[config.mk]
export PLATFORM = ihp-sg13g2
export DESIGN_NAME = pc_gen
export DESIGN_NICKNAME = d
export VERILOG_FILES = /design/src/rtl/pc_gen.sv
export SDC_FILE = /design/constraint.sdc
export NUM_CORES = 1
export LEC_CHECK = 0
export BUFFER_PORTS_ARGS = -buffer_cell sg13g2_buf_2
export CAP_MARGIN = 25
export CELL_PAD_IN_SITES_DETAIL_PLACEMENT = 1
export CELL_PAD_IN_SITES_GLOBAL_PLACEMENT = 2
export CORE_MARGIN = 20
export CORE_UTILIZATION = 32
export CTS_CLUSTER_DIAMETER = 30
export DETAILED_ROUTE_END_ITERATION = 6
export PLACE_DENSITY_LB_ADDON = 0.1
export SLEW_MARGIN = 20
export SYNTH_ARGS = -nofsm -noshare
export SYNTH_HDL_FRONTEND = slang
export SYNTH_SLANG_ARGS = --single-unit
[constraint.sdc]
create_clock -name clk -period 2.7 [get_ports clk]
set_clock_uncertainty 0.15 [all_clocks]
set_input_delay 0.135 -clock clk [delete_from_list [all_inputs] [get_ports clk]]
set_output_delay 0.135 -clock clk [all_outputs]
set_load 0.03 [all_outputs]
[src/rtl/pc_gen.sv]
// Fetch-stage program-counter generator: sequential / jump / jalr / trap next-PC with buffering of stalled redirects.
// Optional feature macro: PC_GEN_RVC_EN (adds inst_len2, 2-byte step and 2-byte jump alignment).
module pc_gen #(
  parameter int          XLEN         = 64,
  parameter logic [63:0] RESET_VECTOR = 64'h8000_0000
) (
  input  logic            clk,
  input  logic            rst_n,
  input  logic            stall,
  output logic            fetch_valid,
  input  logic            fetch_ready,
  output logic [XLEN-1:0] fetch_pc,
  input  logic            jump_valid,
  input  logic            jump_kind,
  input  logic [XLEN-1:0] jump_base,
  input  logic [XLEN-1:0] rs1,
  input  logic [XLEN-1:0] imm,
  input  logic            trap_valid,
  input  logic [XLEN-1:0] trap_vec,
  output logic            misalign
`ifdef PC_GEN_RVC_EN
  ,
  input  logic            inst_len2
`endif
);

  typedef enum logic [1:0] {
    ST_BOOT = 2'd0,
    ST_RUN  = 2'd1,
    ST_PEND = 2'd2
  } state_t;

  localparam logic [XLEN-1:0] RST_PC   = RESET_VECTOR[XLEN-1:0];
  localparam logic [XLEN-1:0] LSB_CLR  = {{(XLEN-1){1'b1}}, 1'b0};
  localparam logic [XLEN-1:0] STEP4    = {{(XLEN-3){1'b0}}, 3'd4};
`ifdef PC_GEN_RVC_EN
  localparam logic [XLEN-1:0] STEP2    = {{(XLEN-2){1'b0}}, 2'd2};
`endif

  // Low two target bits decide whether a jump lands on a legal instruction boundary.
  function automatic logic is_misaligned(input logic [1:0] lo);
`ifdef PC_GEN_RVC_EN
    return (lo & 2'b01) != 2'b00;
`else
    return lo != 2'b00;
`endif
  endfunction

  state_t            state_q, state_d;
  logic [XLEN-1:0]   pc_q, pc_d;
  logic [XLEN-1:0]   pend_tgt_q, pend_tgt_d;
  logic              pend_trap_q, pend_trap_d;
  logic              misalign_q, misalign_d;

  logic [XLEN-1:0]   jump_tgt_s;
  logic              jump_bad_s;
  logic              redir_valid_s;
  logic              redir_trap_s;
  logic [XLEN-1:0]   redir_tgt_s;
  logic              fetch_valid_s;
  logic              hs_s;
  logic              advance_s;
  logic              take_new_s;
  logic [XLEN-1:0]   step_s;

  // Decode the incoming redirect: trap wins, misaligned jumps are dropped.
  always_comb begin
    if (jump_kind) begin
      jump_tgt_s = (rs1 + imm) & LSB_CLR;
    end else begin
      jump_tgt_s = jump_base + imm;
    end
    jump_bad_s    = is_misaligned(jump_tgt_s[1:0]);
    redir_trap_s  = trap_valid;
    redir_valid_s = trap_valid | (jump_valid & ~jump_bad_s);
    if (trap_valid) begin
      redir_tgt_s = trap_vec;
    end else begin
      redir_tgt_s = jump_tgt_s;
    end
`ifdef PC_GEN_RVC_EN
    if (inst_len2) begin
      step_s = STEP2;
    end else begin
      step_s = STEP4;
    end
`else
    step_s = STEP4;
`endif
    fetch_valid_s = (state_q != ST_BOOT) & ~stall;
    hs_s          = fetch_valid_s & fetch_ready;
    // The PC may move only when nothing is being offered or the offer is taken.
    advance_s     = ~fetch_valid_s | fetch_ready;
  end

  // Next-state, next-PC and pending-redirect bookkeeping.
  always_comb begin
    state_d     = state_q;
    pc_d        = pc_q;
    pend_tgt_d  = pend_tgt_q;
    pend_trap_d = pend_trap_q;
    misalign_d  = 1'b0;
    take_new_s  = 1'b0;
    case (state_q)
      ST_BOOT: begin
        state_d = ST_RUN;
      end
      ST_RUN: begin
        misalign_d = jump_valid & ~trap_valid & jump_bad_s;
        if (redir_valid_s) begin
          if (advance_s) begin
            pc_d = redir_tgt_s;
          end else begin
            pend_tgt_d  = redir_tgt_s;
            pend_trap_d = redir_trap_s;
            state_d     = ST_PEND;
          end
        end else if (hs_s) begin
          pc_d = pc_q + step_s;
        end else begin
          pc_d = pc_q;
        end
      end
      ST_PEND: begin
        misalign_d = jump_valid & ~trap_valid & jump_bad_s;
        // A buffered trap is never displaced by a later jump.
        take_new_s = redir_valid_s & (redir_trap_s | ~pend_trap_q);
        if (take_new_s) begin
          pend_tgt_d  = redir_tgt_s;
          pend_trap_d = redir_trap_s;
        end else begin
          pend_tgt_d  = pend_tgt_q;
          pend_trap_d = pend_trap_q;
        end
        if (advance_s) begin
          if (take_new_s) begin
            pc_d = redir_tgt_s;
          end else begin
            pc_d = pend_tgt_q;
          end
          pend_trap_d = 1'b0;
          state_d     = ST_RUN;
        end else begin
          state_d = ST_PEND;
        end
      end
      default: begin
        state_d = ST_BOOT;
      end
    endcase
  end

  // State and datapath registers.
  always_ff @(posedge clk or negedge rst_n) begin
    if (!rst_n) begin
      state_q     <= ST_BOOT;
      pc_q        <= RST_PC;
      pend_tgt_q  <= {XLEN{1'b0}};
      pend_trap_q <= 1'b0;
      misalign_q  <= 1'b0;
    end else begin
      state_q     <= state_d;
      pc_q        <= pc_d;
      pend_tgt_q  <= pend_tgt_d;
      pend_trap_q <= pend_trap_d;
      misalign_q  <= misalign_d;
    end
  end

  assign fetch_valid = fetch_valid_s;
  assign fetch_pc    = pc_q;
  assign misalign    = misalign_q;

endmodule

=== Word level (Yosys, flattened, before mapping) ===
Index checks and enable logic that the tools add are counted.
W data, S select, Z words.

* Register bits: 132
* Input port bits: 263
* Word-level logic and storage cells: 60

* $add $sub $neg: 3
* Equal/unequal tests: 8
* Multiplexer cells: 21
* Bitwise gates (word level): 14
* Reductions and logical operators: 9

{| class="wikitable"
|+ Operators by type and width
! cell !! number
|-
| $mux W64 || 9
|-
| $pmux W64 S2 || 2
|-
| $add A64 B64 Y64 || 2
|-
| $add A64 B3 Y64 const B || 1
|-
| $ne A3 B3 Y1 const B || 3
|-
| $reduce_and A4 Y1 || 2
|-
| $and A1 B1 Y1 || 6
|-
| $mux W2 || 3
|-
| $ne A2 B2 Y1 const B || 3
|-
| $pmux W2 S3 || 1
|-
| $reduce_bool A2 Y1 || 3
|-
| $mux W1 || 5
|-
| $not A1 Y1 || 5
|-
| $or A1 B1 Y1 || 3
|-
| $reduce_and A3 Y1 || 1
|-
| $eq A2 B1 Y1 const B || 1
|-
| $eq A2 B2 Y1 const B || 1
|-
| $logic_not A2 Y1 || 1
|-
| $pmux W1 S2 || 1
|-
| $reduce_and A2 Y1 || 1
|-
| $reduce_or A2 Y1 || 1
|}

=== Depth between registers and ports, before layout ===
* Depth after elaboration: 10
* Gate-level depth with buffers: 20

=== Worst setup path after synthesis ===
OpenSTA, ideal clock, no wires.

* Path kind: flip-flop to flip-flop
* Start: register pc_q[3] (netlist: fetch_pc[3])
* End: register pc_q[63] (netlist: fetch_pc[63])
* Library setup time: 0.133 ns
* Arrival: 2.344 ns
* Path slack: 0.073 ns
* Stages on the path, launching flop included: 19
* Buffers on the path: 2
* Cells stage by stage: dfrbpq_1 -> buf_8 -> and4_1 -> buf_8 -> nand4_1 -> nor2_2 -> nand3_1 -> nor2_2 -> nand3_1 -> nor2_2 -> nand2b_2 -> nor3_2 -> and2_1 -> nand4_1 -> nor2_2 -> nand2_2 -> xnor2_1 -> a221oi_1 -> a22oi_1

* Longest elaborated chain between the ends: 4

{| class="wikitable"
|+ RTL lines
! element !! RTL line !! text
|-
| start: declaration || 50 || <nowiki>logic [XLEN-1:0] pc_q, pc_d;</nowiki>
|-
| start signal: assignment || 163 || <nowiki>pc_q <= pc_d;</nowiki>
|-
| $add A64 B3 Y64 || 119 || <nowiki>pc_d = pc_q + step_s;</nowiki>
|-
| $mux W64 || 118 || <nowiki>end else if (hs_s) begin</nowiki>
|-
| $mux W64 || 110 || <nowiki>if (redir_valid_s) begin</nowiki>
|-
| $pmux W64 S2 || 104 || <nowiki>case (state_q)</nowiki>
|}

No other way between the ends. The select of a mux whose other input is x is not followed.
A chain may end at the register's enable or synchronous reset.

=== Worst setup path in the final report ===
* Start: input jump_base[1]
* End: register pend_tgt_q[60]

* Longest elaborated chain between the ends: 9

{| class="wikitable"
|+ RTL lines
! element !! RTL line !! text
|-
| start: declaration || 15 || <nowiki>input logic [XLEN-1:0] jump_base,</nowiki>
|-
| $add A64 B64 Y64 (*) || 71 || <nowiki>jump_tgt_s = jump_base + imm;</nowiki>
|-
| $mux W64 (*) || 68 || <nowiki>if (jump_kind) begin</nowiki>
|-
| $reduce_bool A2 Y1 || 45 || <nowiki>return lo != 2'b00;</nowiki>
|-
| $not A1 Y1 || 75 || <nowiki>redir_valid_s = trap_valid | (jump_valid & ~jump_bad_s);</nowiki>
|-
| $and A1 B1 Y1 || 75 ||
|-
| $or A1 B1 Y1 || 75 ||
|-
| $and A1 B1 Y1 || 127 || <nowiki>take_new_s = redir_valid_s & (redir_trap_s | ~pend_trap_q);</nowiki>
|-
| $mux W64 || 128 || <nowiki>if (take_new_s) begin</nowiki>
|-
| $pmux W64 S2 || 104 ||
|-
| end signal: assignment || 158 || <nowiki>pend_tgt_q <= {XLEN{1'b0}};</nowiki>
|-
| end signal: assignment || 164 || <nowiki>pend_tgt_q <= pend_tgt_d;</nowiki>
|-
| end: declaration || 51 || <nowiki>logic [XLEN-1:0] pend_tgt_q, pend_tgt_d;</nowiki>
|}

Mark *: on every way between the ends. The rest lies on a longest branch, timed or not. The select of a mux whose other input is x is not followed.

==> qor.json <==
{
  "status": {
    "run_status": "finished with violations",
    "failed_checks": "fanout limit, setup timing"
  },
  "logic_synthesis": {
    "share_of_the_yosys_chip_area_belonging_to_registers_pct": 19.8,
    "synth-seq-cells": 132,
    "yosys.cell_types.count": 36,
    "yosys.area_share.simple_pct": 28.3,
    "synthesis.nets": 3150,
    "ys_warn_count": 1,
    "post_synth.cell_area_avg_sq_um": 11.3,
    "synth_area_sq_um": 32700,
    "synth-compound-area-share_pct": 26.0,
    "synthMuxAreaShare_pct": 1.88,
    "synthXorXnorAreaFrac_pct": 12.8,
    "synthCells": 2887,
    "synth_comb_area_leader": "simple AND/OR/NAND/NOR gates",
    "most_frequently_used_flop_master_after_synthesis": "sg13g2_dfrbpq_1"
  },
  "clock_tree": {
    "clock_transition_at_the_registers_of_the_reported_paths_ns": 0.02,
    "clock_tree.buffer_depth": 3,
    "cts-buffers-inserted": 49,
    "cts.root.buffer_cell": "sg13g2_buf_16",
    "tritoncts": "done",
    "worst_skew_pair.late_latency_ns": 0.30,
    "max_h_tree_level": 5,
    "clock-sinks": 132
  },
  "setup_path": {
    "critical_path.cell_chain": "buf_16, a22oi_1, buf_1, or3_1, buf_1, a21oi_2, o21ai_1, buf_2, a21oi_2, or4_1, buf_1, o21ai_1, buf_8, nand4_1, buf_2, and2_2, o21ai_1, buf_1, nand2b_1, mux2_1, o21ai_1, xnor2_1, nand2_1, a22oi_1",
    "crit_arrival_ns": 2.81,
    "r2r-end": "fetch_pc[63]",
    "worst_setup_path_end_kind": "flop",
    "r2r_start": "fetch_pc[5]",
    "ff2ff_setup_slack_ns": 0.08,
    "wp_buf_inv": 8,
    "crit_family": "compound AO/OA/AOI/OAI gates",
    "critical-path-slowest-cell": "sg13g2_or4_1",
    "crit_start_category": "input pin",
    "critical_path.startpoint": "jump_base[1]",
    "crit_path_max_fanout": 3,
    "reg2reg_depth": 17,
    "worstSetupPathDepth": 24,
    "critical-path-max-stage-delay_ns": 0.24,
    "worst-setup-path-type": "input pin to flop",
    "crit_end": "pend_tgt_q[60]",
    "crit_required_ns": 2.71
  },
  "sta": {
    "setup-violations-final": 24,
    "period_needed_ns": 2.80,
    "slew_headroom_pct": 73.5,
    "fanout_violations": 1,
    "final-max-slew-violation-count": 0,
    "grt_setup_unrepaired": "true",
    "hold-worst-slack_ns": 0.00326,
    "clock.fmax_mhz": 357,
    "fin_ws_ns": -0.101,
    "report.final.hold_viol_count": 0,
    "timing_worst_slew_pin_value_ns": 0.665,
    "layout_worst_path_cycle_share_pct": 104
  },
  "routing": {
    "dr_wl_cell_um": 32.5,
    "avgViaCountPerCell": 6.02,
    "post-route-drc-count": 0,
    "metal3_length_um": 62500,
    "drt_first_pass_iters": 4,
    "drt_iter0_markers": 1136,
    "num_vias": 22607,
    "wl_metal2_um": 57100,
    "antenna_violating_nets_post_route": 0,
    "drt-total-wl_um": 122000,
    "route.metal4.wl_um": 2540
  },
  "floorplan": {
    "coreArea_sq_um": 100000,
    "taps": 0,
    "floorplan.die_area_sq_um": 130000,
    "die-width_um": 360,
    "core.rowCount": 83,
    "initial_core_util_pct": 32.6,
    "num_io_pins": 329,
    "dieHeight_um": 360
  },
  "place": {
    "gp_congestion": 0.541,
    "place.port_buffers": 328,
    "detailed_place_hpwl_um": 103000,
    "place_inst": 3573
  },
  "layout": {
    "regArea_sq_um": 6470,
    "final.fill_count": 7739,
    "finalCoreUtilization_pct": 42.7,
    "most_common_cell_after_layout_fill_and_taps_aside": "sg13g2_buf_1",
    "diode_count": 0,
    "multi_input_comb_area_sq_um": 23000,
    "design.final.nets": 4015,
    "final_cells": 3754,
    "final_layout_size_suffix_gt1_share_pct": 16.4,
    "layout-area-overhead-vs-synth_pct": 30.8,
    "most-common-layout-cells": "sg13g2_buf_1 (688), sg13g2_buf_2 (415), sg13g2_o21ai_1 (361), sg13g2_nand2_1 (275), sg13g2_nor2_1 (245)"
  },
  "power": {
    "fin_total_pwr_w": 0.0121,
    "max-vdd-ir-drop_v": 0.0337,
    "leakage_nw": 3460,
    "power-per-cell-area_nw_per_um2": 282
  },
  "grt": {
    "grt_usage_pct": 12.0,
    "via_count_of_the_first_global_routing_pass": 24177,
    "antenna_found_initial": 0,
    "grt_first_pass_wirelength_um": 179000,
    "maximum_number_of_pins_on_one_net_before_global_route_repair": 17,
    "global_route.overflow_total": 0
  },
  "hold_path": {
    "hold_path_class": "input pin to flop"
  },
  "run": {
    "drv.max_cap_violation_count": 0
  }
}
## Yosys cell counts, types with 6 or more instances
library cell / number / share of area (%)
sg13g2_and4_1: 12 / 0.53
sg13g2_nand4_1: 35 / 1.2
sg13g2_nor4_1: 27 / 0.90
sg13g2_or4_1: 6 / 0.27
sg13g2_a21oi_2: 7 / 0.31
sg13g2_and2_1: 82 / 2.3
sg13g2_nand2b_1: 52 / 1.4
sg13g2_o21ai_1: 361 / 10
sg13g2_nor3_1: 76 / 2.1
sg13g2_dfrbpq_1: 132 / 20
sg13g2_and3_1: 22 / 0.85
sg13g2_a221oi_1: 81 / 3.6
sg13g2_a21o_1: 56 / 2.2
sg13g2_nand2_1: 284 / 6.3
sg13g2_mux2_1: 34 / 1.9
sg13g2_a22oi_1: 75 / 2.5
sg13g2_buf_2: 52 / 1.4
sg13g2_nor2_1: 264 / 5.9
sg13g2_or3_1: 8 / 0.31
sg13g2_nor2b_1: 18 / 0.50
sg13g2_buf_1: 296 / 6.6
sg13g2_xor2_1: 125 / 5.5
sg13g2_nand3b_1: 20 / 0.78
sg13g2_xnor2_1: 164 / 7.3
sg13g2_or2_1: 54 / 1.5
sg13g2_inv_1: 141 / 2.3
sg13g2_a21oi_1: 269 / 7.5
sg13g2_buf_4: 12 / 0.53
sg13g2_nand3_1: 100 / 2.8
## cells by family (layout without fill, tap and decap cells)
| group | after synthesis | in the layout |
|---|---|---|
| simple gates | 1077 | 1077 |
| compound gates | 849 | 849 |
| mux | 34 | 34 |
| buf+inv | 506 | 1373 |
| flops | 132 | 132 |
| xor+xnor | 289 | 289 |
## worst min-delay path, delay by kind of cell
family | cells | cell delay, ns
compound gates | 1 | 0.05
buf+inv | 1 | 0.07
simple gates | 2 | 0.15
## registers in the layout (all words and copies together), names as in the netlist
register,flops
pend_trap_q,1
state_q,2
fetch_pc,64
misalign,1
pend_tgt_q,64
## report_power, final
part,total (W),switching [W],internal [W]
clock,0.00356,0.000932,0.00263
combinational,0.00428,0.00257,0.00171
sequential,0.00423,0.000482,0.00375
total,0.0121,0.00398,0.00808
## metrics by stage
stage / worst slack [ns] / cell area, sq um / setup TNS, ns
final: -0.101 / 42800 / -0.847
after floorplan: 0.0732 / 32700 / 0
after detailed placement: -0.517 / 38300 / -25.05
after global placement: -0.478 / 38300 / -21.16
after CTS: -0.0858 / 41900 / -0.155
after global routing: -0.272 / 42800 / -9.74
## metal layers
metal   up-vias  track usage (%)  share of wire [%]
Metal5        -                0                  0
Metal4        0            0.183                2.1
Metal3      355             22.2                 51
Metal2    10633             25.7                 47
Metal1    11619                -                  -
## cell type report
cell class	instances	area share, %
timing repair buffer	1179	24.1
clock inverter	4	0.0508
sequential	132	15.1
clock buffer	49	5.19
inverter	141	1.80
multi-input combinational	2249	53.7
## how the worst min path moves through the flow
stage / from / end / cells past startpoint
2_1_floorplan: rst_n / fetch_pc[0] / 0
3_3_place_gp: pend_tgt_q[51] / pend_tgt_q[51] / 2
3_5_place_dp: pend_tgt_q[51] / pend_tgt_q[51] / 2
4_1_cts: trap_vec[41] / pend_tgt_q[41] / 5
5_1_grt: trap_vec[48] / fetch_pc[48] / 4
6_report: trap_vec[34] / fetch_pc[34] / 4
## repair_timing
item                                    in CTS  in global routing
resized for setup                           36                113
hold buffers                                36                  0
setup buffers                               58                 57
pin swaps                                   66                167
endpoints found under the setup margin      39                 76
hold endpoints to repair                    52                  0
gates cloned                                 0                  0
Note: power is estimated with default switching activity, not from simulation.
